## config.mk

```make
export PLATFORM = ihp-sg13g2
export DESIGN_NAME = jtag_tap_target
export DESIGN_NICKNAME = d
export VERILOG_FILES = /design/src/rtl/jtag_tap_target.sv
export SDC_FILE = /design/constraint.sdc
export NUM_CORES = 1
export LEC_CHECK = 0
export BUFFER_PORTS_ARGS = -buffer_cell sg13g2_buf_2
export CORE_AREA = 24 24 160 163
export CTS_BUF_LIST = sg13g2_buf_8 sg13g2_buf_16
export DETAILED_ROUTE_END_ITERATION = 10
export DIE_AREA = 0 0 184 187
export HOLD_SLACK_MARGIN = 0.08
export PLACE_DENSITY = 0.89
export RECOVER_POWER = 25
export SLEW_MARGIN = 30
export SYNTH_ARGS = -nofsm -noshare
export SYNTH_HDL_FRONTEND = slang
export SYNTH_SLANG_ARGS = --single-unit
```

## constraint.sdc

```tcl
create_clock -name clk -period 2.5 [get_ports clk]
set_input_delay 0.5 -clock clk [delete_from_list [all_inputs] [get_ports clk]]
set_output_delay 0.5 -clock clk [all_outputs]
set_load 0.005 [all_outputs]
```

## src/rtl/jtag_tap_target.sv

```systemverilog
`default_nettype none
// ============================================================================
// Module : jtag_tap_target
// Brief  : Clock-domain JTAG TAP responder; oversampled pins drive a 16-state
//          TAP FSM with IR, BYPASS, IDCODE and one user data register.
// Rev    : 1.0
// ============================================================================
module jtag_tap_target #(
  parameter int                  IR_WIDTH     = 5,
  parameter int                  DR_WIDTH     = 32,
  parameter logic [31:0]         IDCODE_VAL   = 32'h1000_0A6B,
  parameter logic [IR_WIDTH-1:0] INSTR_IDCODE = IR_WIDTH'(1),
  parameter logic [IR_WIDTH-1:0] INSTR_USER   = IR_WIDTH'(17)
) (
  input  logic                clk,
  input  logic                rst,
  input  logic                tck,
  input  logic                tms,
  input  logic                tdi,
  output logic                tdo,
  output logic [3:0]          tap_state,
  output logic [IR_WIDTH-1:0] ir_out,
  input  logic [DR_WIDTH-1:0] dr_rdata,
  output logic                dr_capture,
  output logic [DR_WIDTH-1:0] dr_wdata,
  output logic                dr_update
);

  typedef enum logic [3:0] {
    TLR    = 4'h0, RTI    = 4'h1, SEL_DR = 4'h2, CAP_DR = 4'h3,
    SH_DR  = 4'h4, EX1_DR = 4'h5, PA_DR  = 4'h6, EX2_DR = 4'h7,
    UP_DR  = 4'h8, SEL_IR = 4'h9, CAP_IR = 4'hA, SH_IR  = 4'hB,
    EX1_IR = 4'hC, PA_IR  = 4'hD, EX2_IR = 4'hE, UP_IR  = 4'hF
  } tap_state_t;

  logic [2:0]          r_tck_sync;
  logic [1:0]          r_tms_sync;
  logic [1:0]          r_tdi_sync;
  tap_state_t          r_state;
  tap_state_t          w_next;
  logic [IR_WIDTH-1:0] r_ir_shift;
  logic [IR_WIDTH-1:0] r_ir_out;
  logic [31:0]         r_idcode_shift;
  logic [DR_WIDTH-1:0] r_user_shift;
  logic [DR_WIDTH-1:0] r_dr_wdata;
  logic                r_bypass;
  logic                r_tdo;
  logic                r_dr_capture;
  logic                r_dr_update;

  logic w_rise;
  logic w_fall;
  logic w_tms;
  logic w_tdi;
  logic w_sel_idcode;
  logic w_sel_user;
  logic w_dr_lsb;

  // Bit 2 is only a delayed copy of the synchronized tck for edge detection.
  assign w_rise       =  r_tck_sync[1] & ~r_tck_sync[2];
  assign w_fall       = ~r_tck_sync[1] &  r_tck_sync[2];
  assign w_tms        = r_tms_sync[1];
  assign w_tdi        = r_tdi_sync[1];
  assign w_sel_idcode = (r_ir_out == INSTR_IDCODE);
  assign w_sel_user   = (r_ir_out == INSTR_USER);
  assign w_dr_lsb     = w_sel_idcode ? r_idcode_shift[0] :
                        w_sel_user   ? r_user_shift[0]   : r_bypass;

  always_ff @(posedge clk) begin
    if (rst) begin
      r_tck_sync <= '0;
      r_tms_sync <= '0;
      r_tdi_sync <= '0;
      r_state    <= TLR;
    end else begin
      r_tck_sync <= {r_tck_sync[1:0], tck};
      r_tms_sync <= {r_tms_sync[0], tms};
      r_tdi_sync <= {r_tdi_sync[0], tdi};
      r_state    <= w_next;
    end
  end

  always_comb begin
    w_next = r_state;
    if (w_rise) begin
      case (r_state)
        TLR:     w_next = w_tms ? TLR    : RTI;
        RTI:     w_next = w_tms ? SEL_DR : RTI;
        SEL_DR:  w_next = w_tms ? SEL_IR : CAP_DR;
        CAP_DR:  w_next = w_tms ? EX1_DR : SH_DR;
        SH_DR:   w_next = w_tms ? EX1_DR : SH_DR;
        EX1_DR:  w_next = w_tms ? UP_DR  : PA_DR;
        PA_DR:   w_next = w_tms ? EX2_DR : PA_DR;
        EX2_DR:  w_next = w_tms ? UP_DR  : SH_DR;
        UP_DR:   w_next = w_tms ? SEL_DR : RTI;
        SEL_IR:  w_next = w_tms ? TLR    : CAP_IR;
        CAP_IR:  w_next = w_tms ? EX1_IR : SH_IR;
        SH_IR:   w_next = w_tms ? EX1_IR : SH_IR;
        EX1_IR:  w_next = w_tms ? UP_IR  : PA_IR;
        PA_IR:   w_next = w_tms ? EX2_IR : PA_IR;
        EX2_IR:  w_next = w_tms ? UP_IR  : SH_IR;
        UP_IR:   w_next = w_tms ? SEL_DR : RTI;
        default: w_next = TLR;
      endcase
    end
  end

  always_ff @(posedge clk) begin
    if (rst) begin
      r_ir_shift     <= '0;
      r_ir_out       <= INSTR_IDCODE;
      r_idcode_shift <= '0;
      r_user_shift   <= '0;
      r_dr_wdata     <= '0;
      r_bypass       <= 1'b0;
      r_tdo          <= 1'b0;
      r_dr_capture   <= 1'b0;
      r_dr_update    <= 1'b0;
    end else begin
      r_dr_capture <= 1'b0;
      r_dr_update  <= 1'b0;
      if (w_rise) begin
        case (r_state)
          TLR:    r_ir_out   <= INSTR_IDCODE;
          CAP_IR: r_ir_shift <= IR_WIDTH'(1);
          SH_IR:  r_ir_shift <= {w_tdi, r_ir_shift[IR_WIDTH-1:1]};
          UP_IR:  r_ir_out   <= r_ir_shift;
          CAP_DR: begin
            if (w_sel_idcode) begin
              r_idcode_shift <= IDCODE_VAL;
            end else if (w_sel_user) begin
              r_user_shift <= dr_rdata;
              r_dr_capture <= 1'b1;
            end else begin
              r_bypass <= 1'b0;
            end
          end
          SH_DR: begin
            if (w_sel_idcode) begin
              r_idcode_shift <= {w_tdi, r_idcode_shift[31:1]};
            end else if (w_sel_user) begin
              r_user_shift <= {w_tdi, r_user_shift[DR_WIDTH-1:1]};
            end else begin
              r_bypass <= w_tdi;
            end
          end
          UP_DR: begin
            if (w_sel_user) begin
              r_dr_wdata  <= r_user_shift;
              r_dr_update <= 1'b1;
            end
          end
          default: ;
        endcase
      end
      // tdo only moves on falling tck so it is stable across the next rising edge.
      if (w_fall) begin
        case (r_state)
          SH_IR:   r_tdo <= r_ir_shift[0];
          SH_DR:   r_tdo <= w_dr_lsb;
          default: r_tdo <= 1'b0;
        endcase
      end
    end
  end

  assign tdo        = r_tdo;
  assign tap_state  = r_state;
  assign ir_out     = r_ir_out;
  assign dr_capture = r_dr_capture;
  assign dr_wdata   = r_dr_wdata;
  assign dr_update  = r_dr_update;

endmodule
`default_nettype wire

```

-- Word level (Yosys, flattened, before mapping)
Cells that the tools add are included.
- equal/unequal tests: 25
- mux-type cells: 32
- bitwise logic cells: 7
- reductions and logical operators: 15
- operator list (cell ; number):
    $mux W32 ; 6
    $pmux W32 S2 ; 2
    $pmux W4 S12 ; 1
    $eq A4 B4 Y1 const B ; 8
    $pmux W5 S2 ; 2
    $eq A4 B3 Y1 const B ; 4
    $mux W4 ; 4
    $ne A2 B2 Y1 const B ; 8
    $reduce_and A6 Y1 ; 2
    $mux W1 ; 10
    $eq A4 B2 Y1 const B ; 2
    $mux W2 ; 3
    $mux W3 ; 2
    $reduce_bool A2 Y1 ; 3
    $reduce_or A3 Y1 ; 2
    $eq A5 B1 Y1 const B ; 1
    $eq A5 B5 Y1 const B ; 1
    $not A1 Y1 ; 5
    $eq A4 B1 Y1 const B ; 1
    $logic_not A4 Y1 ; 1
    $pmux W1 S2 ; 2
    $reduce_and A2 Y1 ; 2
    $reduce_and A4 Y1 ; 1
    $reduce_or A2 Y1 ; 2
    3 further kinds ; 4
- register bits: 121
- logic and storage cells: 92

-- Depth between registers and ports, before layout
Gate-level depths: netlist of the first run.
- depth after elaboration: 4
- mapped depth: 8
- depth with buffers taken out: 5

-- Worst setup path after synthesis of the first run
No wires, ideal clock.
- path type: flip-flop to flip-flop
- start: reg r_state[1], in the netlist tap_state[1]
- end: reg r_idcode_shift[7]
- setup time: 0.126 ns
- arrival: 1.099 ns
- slack: 1.275 ns
- stages on the path, launching flop included: 8
- cell sequence: dfrbpq_1 buf_8 and2_2 a22oi_1 nor4_2 buf_8 nand3_1 a21oi_1
- word-level cells in the longest chain between the ends: 3
- elaborated cells between the ends (all ways): 7
- classes of those cells: eq/ne (4); mux (1); reduce/logical (2)
- ends and longest elaborated chain (what ; line ; source):
    from (decl) ; 39 ; tap_state_t r_state;
    from (signal assigned) ; 79 ; r_state <= w_next;
    $eq A4 B2 Y1 / $eq A4 B3 Y1 (equally long branches) ; 123 ; case (r_state)
    $ne A2 B2 Y1 (no line) / $reduce_bool A2 Y1 (equally long branches) ; - ;
    $reduce_and A4 Y1 (no line) ; - ;
    to (signal assigned) ; 140 ; r_idcode_shift <= {w_tdi, r_idcode_shift[31:1]};
    to (decl) ; 43 ; logic [31:0] r_idcode_shift;
Parallel ways exist; a longest one is shown, timed or not.
A chain may end at the register's enable or synchronous reset.

-- Worst setup path after layout of the first run
- start: reg r_state[0], in the netlist tap_state[0]
- end: reg r_user_shift[23]
- word-level cells in the longest chain between the ends: 3
- elaborated cells between the ends (all ways): 9
- classes of those cells: eq/ne (6); mux (1); reduce/logical (2)
- ends and longest elaborated chain (what ; line ; source):
    $eq A4 B2 Y1 / $eq A4 B3 Y1 (equally long branches) ; 123 ;
    $ne A2 B2 Y1 (no line) / $reduce_bool A2 Y1 (equally long branches) ; - ;
    $reduce_and A6 Y1 (no line) ; - ;
    to (signal assigned) ; 132 ; r_user_shift <= dr_rdata;
    to (signal assigned) ; 142 ; r_user_shift <= {w_tdi, r_user_shift[DR_WIDTH-1:1]};
    to (decl) ; 44 ; logic [DR_WIDTH-1:0] r_user_shift;
Parallel ways exist; a longest one is shown, timed or not.

==> results of run 1 <==
-- path summary, 6_finish.rpt --
check,startpoint,endpoint,cells past startpoint
max,tap_state[0],r_user_shift[23],8
min,r_tdi_sync[0],r_tdi_sync[1],1
max reg2reg,tap_state[0],r_user_shift[23],8
min reg2reg,r_tdi_sync[0],r_tdi_sync[1],1
-- routing by layer --
layer	GRT usage, %	routed length, microns	part of all wire [%]	up-vias
Metal1	-	-	-	2597
Metal2	23.4	11500	55	2304
Metal3	12.0	8480	40	177
Metal4	0.107	979	4.7	5
Metal5	0	30	0.14	-
-- stage by stage --
| stage | cells | setup WS (ns) |
|---|---|---|
| 6_report | 887 | 0.798 |
| 5_1_grt | 887 | 0.644 |
| 4_1_cts | 887 | 0.783 |
| 3_5_place_dp | 831 | 0.846 |
| 3_3_place_gp | 831 | 0.900 |
| 2_1_floorplan | 745 | 1.28 |
-- cells by family after synthesis --
family                    after synthesis  share of synthesized area, %
xor gates and xnor gates                1                         0.138
DFF                                   121                          56.2
muxes                                  36                          6.20
and+or+nand+nor                       315                          24.3
AOI/OAI and AO/OA                      87                          7.78
other                                   1                        0.0688
buffers and inverters                  64                          5.34
-- final cells by class --
| class | count | area, sq um | share of cell area (%) |
|---|---|---|---|
| inverter | 7 | 41.7 | 0.308 |
| sequential | 121 | 5930 | 43.7 |
| multi-input combinational | 439 | 4040 | 29.8 |
| tie | 121 | 878 | 6.48 |
| clock inverter | 7 | 38.1 | 0.281 |
| clock buffer | 49 | 1500 | 11.1 |
| timing repair buffer | 143 | 1120 | 8.28 |
-- worst reg2reg max path, stage by stage (launching register included) --
cell and delay (ns):
dfrbpq_1 0.20, buf_1 0.17, and2_2 0.15, mux2_1 0.11
and4_1 0.25, buf_1 0.22, buf_1 0.22, nor2_1 0.08
nor3_1 0.14
-- synth_stat cells (all sizes together), types with 7 or more instances --
library cell	count	area, sq um
nor2	88	639
o21ai	10	90.7
buf	57	521
inv	7	41.7
nor2b	13	118
mux2	36	653
a21oi	66	599
a22oi	8	86.8
nor3	57	524
nand2	105	762
dfrbpq	121	5930
nand3	30	272
-- registers in the layout (all words and copies together) (netlist names) --
register and flops:
r_tdi_sync 2, tdo 1, dr_update 1, r_tck_sync 3
tap_state 4, r_user_shift 32, dr_capture 1, dr_wdata 32
r_bypass 1, ir_out 5, r_idcode_shift 32, r_ir_shift 5
r_tms_sync 2
-- where the power goes --
part | internal (mW) | total [mW] | switching (mW)
clock network | 1.90 | 2.64 | 0.737
registers | 2.63 | 2.63 | 0.00261
logic | 0.0409 | 0.110 | 0.0693
total | 4.57 | 5.38 | 0.809
==> impl_metrics.csv, run 1 <==
group,metric,value,unit
sta,setup-tns-final,0,ns
critical_path,cp.arrival,1.91,ns
clock_network,cts_buffer_depth,3,
layout,syn_to_final_growth,28.6,%
clock_network,cts_tree,"built",
run_status,violations,"fanout limit",
layout,postLayoutCellArea,13600,sq um
layout,fin_util,73.3,%
layout,nFillCells,752,
critical_path,r2r_setup_slack,0.80,ns
synth,synth-main-ff-cell,"dfrbpq_1",
sta,hold_viol_final,0,
die,die_h,187,microns
critical_path,criticalPathCategory,"flop to flop",
global_route,grt_util_all_layers,8.51,%
layout,most-common-layout-cells,"dfrbpq_1, tiehi, nand2_1",
critical_path,cp_num_buf_inv,3,
synth,synthCells,625,
sta,maxSlewViolCount,0,
place,place_congestion,0.532,
detailed_routing,drtIter0Drc,368,
critical_path,end_kind,"flop",
die,num_tap_cells,0,
die,ios,81,
sta,finalCriticalPeriod,1.70,ns
sta,drv_fanout,1,
synth,syn-cell-area,10500,sq um
synth,ys_types,29,
critical_path,crit_fanout,8,
sta,finClkSkew,0.0108,ns
detailed_routing,wire_per_inst,23.7,microns
place,placed_area,12100,sq um
detailed_routing,drt_wl_total,21000,microns
sta,relSlewSlack,75.1,%
critical_path,cp_common_cell,"buf_1",
critical_path,cp_cell_sequence,"buf_1 > and2_2 > mux2_1 > and4_1 > buf_1 > buf_1 > nor2_1 > nor3_1",
sta,setup-violations-final,0,
synth,synth-seq-cells,121,
detailed_routing,firstDrtPassIters,5,
global_route,grt_pass1_wl,33700,microns
critical_path,slowest_stage,"and4_1",
synth,synth-seq-area-share,56.2,%
clock_network,cts_setup_buffers,0,
synth,avgSynthCellArea,16.9,sq um
critical_path,start_kind,"flop",
detailed_routing,vias,5083,
die,die_area,34400,sq um
die,die_x,184,microns
clock_network,hold_buffers,0,
hold_path,hold_class,"flop to flop",
detailed_routing,via_per_inst,5.73,
sta,fin_crit_sh,68.1,%
clock_network,cts-resized-gates,0,
power_and_ir_drop,irDropWorstVdd,4.63,mV
clock_network,clk_pin_slew,0.02,ns
layout,finalNetCount,919,
run,cap_violations,0,
run_status,outcome,"finished, violations left",
clock_network,numCtsBuffers,49,
place,place_hpwl,15300,microns
clock_network,cts_num_sinks,121,
power_and_ir_drop,power.total,5.38,mW
synth,yosys_warnings,1,
place,io_buffers,80,
power_and_ir_drop,p_leak,408,nW
clock_network,cts_root_buffer,"buf_8",
global_route,grt_overflow,0,
sta,rsz0062_at_grt,"no",
clock_network,h-tree-depth,5,
layout,drive_gt1_share,11.4,%
die,core,18500,sq um
sta,fin_hold_ws,0.252,ns
global_route,first_global_vias,5215,
sta,clock.fmax,0.587,GHz
critical_path,required,2.71,ns
power_and_ir_drop,p_per_area,397,nW/um^2
layout,n_antenna_cell,0,
critical_path,crit_family,"simple AND/OR/NAND/NOR gates",
die,initial_utilization,57.0,%
sta,worst_pin_slew,0.623,ns
die,fp-row-count,36,
clock_network,clk_latency,0.37,ns
detailed_routing,antenna_left,0,
critical_path,crit_path_max_incr_delay,0.25,ns
global_route,antenna_found_initial,0,
global_route,grt_max_degree,17,
detailed_routing,drc,0,
(Power assumes the default switching activity.)
==> inputs of run 2 (changes only) <==
--- a/config.mk
+++ b/config.mk
@@ -6,12 +6,12 @@
 export NUM_CORES = 1
 export LEC_CHECK = 0
 export BUFFER_PORTS_ARGS = -buffer_cell sg13g2_buf_2
-export CORE_AREA = 24 24 160 163
+export CORE_AREA = 24 24 161 164
 export CTS_BUF_LIST = sg13g2_buf_8 sg13g2_buf_16
 export DETAILED_ROUTE_END_ITERATION = 10
-export DIE_AREA = 0 0 184 187
+export DIE_AREA = 0 0 185 188
 export HOLD_SLACK_MARGIN = 0.08
-export PLACE_DENSITY = 0.89
+export PLACE_DENSITY = 0.88
 export RECOVER_POWER = 25
 export SLEW_MARGIN = 30
 export SYNTH_ARGS = -nofsm -noshare
==> constraint.sdc (replaced) <==
create_clock -name clk -period 1.66 [get_ports clk]
set_input_delay 0.332 -clock clk [delete_from_list [all_inputs] [get_ports clk]]
set_output_delay 0.332 -clock clk [all_outputs]
set_load 0.005 [all_outputs]
==> run 2 against run 1 <==
The flow still finishes with violations (fanout limit). Die area grew 1.1%. Hold slack lost 0.13 ns. Sequential power grew 51%. Non-clock buffer count grew 13. Combinational power grew 55%. Critical endpoint is now r_user_shift[28]. Critical path type unchanged. Largest power group unchanged.
==> impl_metrics.csv, run 2 (synthesis results as in run 1) <==
group,metric,value,unit
clock_network,cts-resized-gates,0,
power_and_ir_drop,irDropWorstVdd,16.3,mV
sta,hold_viol_final,0,
clock_network,cts_setup_buffers,0,
layout,drive_gt1_share,12.3,%
die,initial_utilization,56.6,%
critical_path,start_kind,"flop",
global_route,antenna_found_initial,0,
sta,drv_fanout,1,
detailed_routing,drc,0,
clock_network,numCtsBuffers,49,
critical_path,required,1.87,ns
layout,most-common-layout-cells,"dfrbpq_1, tiehi, nand2_1",
place,placed_area,12200,sq um
global_route,grt_util_all_layers,8.38,%
critical_path,slowest_stage,"and4_1",
detailed_routing,firstDrtPassIters,5,
critical_path,end_kind,"flop",
die,die_x,185,microns
clock_network,cts_tree,"built",
sta,clock.fmax,0.665,GHz
detailed_routing,drt_wl_total,21300,microns
sta,fin_crit_sh,90.7,%
layout,syn_to_final_growth,30.2,%
run_status,outcome,"finished, violations left",
sta,setup-tns-final,0,ns
place,place_congestion,0.546,
hold_path,hold_class,"primary input to flop",
run_status,violations,"fanout limit",
global_route,grt_max_degree,17,
power_and_ir_drop,p_per_area,592,nW/um^2
die,core,18600,sq um
sta,worst_pin_slew,0.370,ns
clock_network,cts_root_buffer,"buf_8",
global_route,first_global_vias,5074,
clock_network,clk_latency,0.36,ns
detailed_routing,vias,5073,
place,io_buffers,80,
place,pre_cts_ws,0.212,ns
detailed_routing,wire_per_inst,23.6,microns
layout,postLayoutCellArea,13700,sq um
power_and_ir_drop,p_leak,401,nW
die,die_area,34800,sq um
die,fp-row-count,36,
critical_path,cp_common_cell,"nor2_1",
detailed_routing,drtIter0Drc,388,
sta,finalCriticalPeriod,1.50,ns
detailed_routing,via_per_inst,5.64,
critical_path,crit_path_max_incr_delay,0.30,ns
sta,rsz0062_at_grt,"no",
sta,maxSlewViolCount,0,
detailed_routing,antenna_left,0,
critical_path,cp_cell_sequence,"nand2b_1 > nor2_1 > and4_1 > buf_1 > nor2_1 > nor3_1",
clock_network,cts_num_sinks,121,
global_route,grt_overflow,0,
clock_network,hold_buffers,0,
sta,layout_setup_ws,0.155,ns
place,place_hpwl,15600,microns
clock_network,cts_buffer_depth,3,
die,die_h,188,microns
run,cap_violations,0,
die,num_tap_cells,0,
critical_path,cp.arrival,1.71,ns
clock_network,h-tree-depth,5,
critical_path,crit_fanout,8,
global_route,grt_pass1_wl,33900,microns
die,ios,81,
sta,relSlewSlack,85.2,%
clock_network,clk_pin_slew,0.02,ns
layout,finalNetCount,932,
layout,n_antenna_cell,0,
sta,finClkSkew,0.00567,ns
critical_path,criticalPathCategory,"flop to flop",
sta,setup-violations-final,0,
[run 2: cell count changes in the layout (fill, tap and decap cells not counted), sizes merged]
cell  previous run  this run
buf            192       205
[run 2: final cells by class]
class	count	area, sq um
clock buffer	49	1500
multi-input combinational	439	4040
fill	804	4890
inverter	7	41.7
timing repair buffer	156	1290
sequential	121	5930
clock inverter	7	38.1
tie	121	878
[run 2: per-layer routing]
layer	global-route usage, %	routed length, microns	up-vias
Metal3	11.5	8160	178
Metal5	0	8	-
Metal1	-	-	2620
Metal2	23.2	12200	2273
Metal4	0.0253	911	2
[run 2: worst max-delay path: cells and delay by family (launching register included)]
kind,cells,cell delay [ns]
buf+inv,1,0.21
simple gates,5,0.94
flops,1,0.19
[run 2: per-stage QoR]
step / power (mW) / utilization, % / hold slack [ns] / std cells
finish: 8.12 / 73.7 / 0.123 / 900
global route: 8.32 / 73.7 / 0.0951 / 900
CTS: 8.14 / 74.1 / 0.107 / 900
detailed placement: 4.15 / 65.8 / 0.257 / 844
global placement: 4.15 / 65.8 / 0.248 / 844
floorplan: 4.10 / - / 0.246 / 745
[run 2: path summary, 6_finish.rpt]
path,from,end,slack (ns),cells after the start
max reg2reg,r_tck_sync[2],r_user_shift[28],0.16,6
max,r_tck_sync[2],r_user_shift[28],0.16,6
min reg2reg,r_tms_sync[0],r_tms_sync[1],0.26,1
min,tdi,r_tdi_sync[0],0.12,2
[run 2: power by group]
group	switching (mW)	total [mW]	internal [mW]
clock	1.13	3.99	2.86
combinational	0.107	0.171	0.0635
sequential	0.00424	3.97	3.96
total	1.24	8.12	6.89
==> inputs of run 3 (changes only) <==
--- a/config.mk
+++ b/config.mk
@@ -5,11 +5,12 @@
 export SDC_FILE = /design/constraint.sdc
 export NUM_CORES = 1
 export LEC_CHECK = 0
+export ABC_AREA = 1
 export BUFFER_PORTS_ARGS = -buffer_cell sg13g2_buf_2
-export CORE_AREA = 24 24 161 164
+export CORE_AREA = 24 24 164 167
 export CTS_BUF_LIST = sg13g2_buf_8 sg13g2_buf_16
 export DETAILED_ROUTE_END_ITERATION = 10
-export DIE_AREA = 0 0 185 188
+export DIE_AREA = 0 0 188 191
 export HOLD_SLACK_MARGIN = 0.08
 export PLACE_DENSITY = 0.88
 export RECOVER_POWER = 25
==> run 3 against run 2 <==
The flow still finishes with violations (fanout limit). Clock power about the same. Design area rose by 1.3%. Global-route usage shrank 0.55 points. Synthesized cell count up 0.32%. Utilization down 2.5 points. Non-clock buffer count down 2. Combinational power rose by 30%. Cell count increased by 1.0%. Register-to-register slack improved by 0.04 ns. Worst setup slack better by 0.037 ns.
==> impl_metrics.csv, run 3 <==
group,metric,value,unit
detailed_routing,routed-wl-metal4,610,microns
run_status,outcome,"finished, violations left",
clock_network,cts_root_buffer,"buf_8",
global_route,use_metal4,0,%
synth,synth_comb_area_leader,"compound AO/OA/AOI/OAI gates",
sta,setup-tns-final,0,ns
critical_path,criticalPathCategory,"flop to flop",
synth,synth_compound_area_share,19.4,%
critical_path,end_kind,"flop",
die,fp-row-count,37,
clock_network,cts_buffer_depth,3,
detailed_routing,drc,0,
die,num_tap_cells,0,
layout,finalNetCount,941,
critical_path,rr_endpoint,"r_idcode_shift[30]",
detailed_routing,firstDrtPassIters,4,
sta,relSlewSlack,87.7,%
die,initial_utilization,56.9,%
synth,ys_types,32,
place,place_hpwl,14500,microns
synth,synth-simple-area-share,16.4,%
synth,synth_top_area_share,53.3,%
synth,yosys.area.top_type,"dfrbpq_1",
synth,synth_xor_area_share,0,%
detailed_routing,routed-wl-metal3,8440,microns
global_route,grt_pass1_wl,33000,microns
place,numPlacedInstances,853,
clock_network,clk_latency,0.36,ns
run_status,violations,"fanout limit",
critical_path,start_kind,"flop",
clock_network,cts_num_sinks,121,
sta,fin_hold_ws,0.125,ns
detailed_routing,via_per_inst,5.45,
detailed_routing,drtIter0Drc,308,
clock_network,clk_pin_slew,0.02,ns
global_route,global_route.peak_usage_layer,"Metal2",
power_and_ir_drop,power.total,8.20,mW
die,core,19500,sq um
global_route,grtUsagemetal2,21.1,%
layout,syn_to_final_growth,25.1,%
detailed_routing,drt_wl_total,20600,microns
synth,synthTopCellsByCount,"dfrbpq_1, a21oi_1, o21ai_1, nor2_1, inv_1",
synth,synth_area_leaders,"dfrbpq_1, a21oi_1, o21ai_1",
synth,synth-seq-cells,121,
layout,fin_cells,909,
die,die_h,191,microns
hold_path,hold_path_depth,2,
clock_network,numCtsBuffers,49,
synth,synthMuxAreaShare,0,%
detailed_routing,vias,4956,
place,place_congestion,0.538,
hold_path,hold_end,"r_tck_sync[0]",
layout,n_antenna_cell,0,
synth,yosys_warnings,1,
global_route,grt_max_degree,17,
die,die_area,35900,sq um
layout,drive_gt1_share,22.4,%
detailed_routing,antenna_left,0,
power_and_ir_drop,p_per_area,590,nW/um^2
global_route,grt_use_metal3,11.4,%
place,io_buffers,80,
sta,fin_crit_sh,88.5,%
sta,worst_pin_slew,0.309,ns
run,cap_violations,0,
power_and_ir_drop,irDropWorstVdd,27.8,mV
sta,setup-violations-final,0,
critical_path,r2r_start,"tap_state[2]",
hold_path,hold_path_startpoint,"tck",
clock_network,cts-resized-gates,0,
sta,finClkSkew,0.00587,ns
synth,synth_most_common_cell,"dfrbpq_1",
critical_path,r2r_setup_slack,0.19,ns
global_route,grt_overflow,0,
synth,synthCells,627,
die,ios,81,
global_route,grt_util_all_layers,7.83,%
sta,clock.fmax,0.681,GHz
clock_network,hold_buffers,0,
critical_path,cp-startpoint,"tap_state[2]",
sta,drv_fanout,1,
detailed_routing,wire_per_inst,22.7,microns
die,die_x,188,microns
global_route,first_global_vias,5075,
critical_path,required,1.89,ns
synth,synth-main-ff-cell,"dfrbpq_1",
sta,maxSlewViolCount,0,
clock_network,h-tree-depth,5,
synth,avgSynthCellArea,17.7,sq um
critical_path,crit_fanout,8,
critical_path,rr_worst_depth,9,
sta,hold_viol_final,0,
synth,syn-cell-area,11100,sq um
detailed_routing,wl_metal2,11600,microns
power_and_ir_drop,p_leak,460,nW
clock_network,cts_tree,"built",
clock_network,cts_setup_buffers,0,
global_route,antenna_found_initial,0,
sta,rsz0062_at_grt,"no",
synth,synth-seq-area-share,53.3,%
sta,finalCriticalPeriod,1.47,ns
layout,most-common-layout-cells,"dfrbpq_1, tiehi, buf_1",
hold_path,hold_class,"primary input to flop",
critical_path,cp.arrival,1.70,ns
[run 3: cell types whose count changed after synthesis, moves of 9 or more]
cell	change
nand2_1	-77
o21ai_1	+70
nor3_1	-47
inv_1	+43
a21oi_1	+36
mux2_1	-36
a21oi_2	+30
nor2_1	-30
nor3_2	+29
nand3_1	-25
nor2_2	+25
buf_1	-22
nand2_2	+10
buf_8	+9
[run 3: layout make-up]
type,count,area [sq um]
inverter,55,354
fill,831,5630
clock buffer,49,1500
multi-input combinational,402,3980
timing repair buffer,154,1230
tie,121,878
sequential,121,5930
clock inverter,7,38.1
[run 3: critical path: stages, from the launching register on]
cell      delay, ns
dfrbpq_1       0.26
inv_2          0.07
nor2_2         0.07
nand2_2        0.10
a21oi_2        0.15
nand2_2        0.24
inv_16         0.06
buf_1          0.20
nor2_1         0.09
nor3_2         0.09
[run 3: how the worst max path moves through the flow]
stage / cells after the start / slack, ns / end
after floorplan: 11 / 0.61 / r_idcode_shift[29]
after global placement: 8 / 0.24 / r_idcode_shift[30]
after detailed placement: 8 / 0.20 / r_idcode_shift[30]
after CTS: 8 / 0.18 / r_idcode_shift[30]
after global routing: 9 / 0.04 / dr_wdata[18]
final: 9 / 0.19 / r_idcode_shift[30]
[run 3: cell families after synthesis]
kind of cell | Yosys count
AOI/OAI and AO/OA | 218
buffers and inverters | 103
DFF | 121
other | 1
and+or+nand+nor | 184
[run 3: where the power goes]
| part | total (mW) | switching, mW | internal (mW) |
|---|---|---|---|
| logic | 0.223 | 0.152 | 0.0712 |
| clock network | 3.99 | 1.13 | 2.86 |
| registers | 3.99 | 0.0118 | 3.97 |
[run 3: layer usage]
layer	share of wire [%]	up-vias
Metal4	3.0	0
Metal5	0	-
Metal3	41	116
Metal1	-	2634
Metal2	56	2206
[run 3: metrics by stage]
stage                     area [sq um]  setup slack (ns)  utilization, %
after floorplan                  12000             0.605               -
after global placement           12400             0.235            63.6
after detailed placement         12400             0.199            63.6
after CTS                        14000             0.179            71.5
after global routing             13900            0.0386            71.2
final                            13900             0.192            71.2
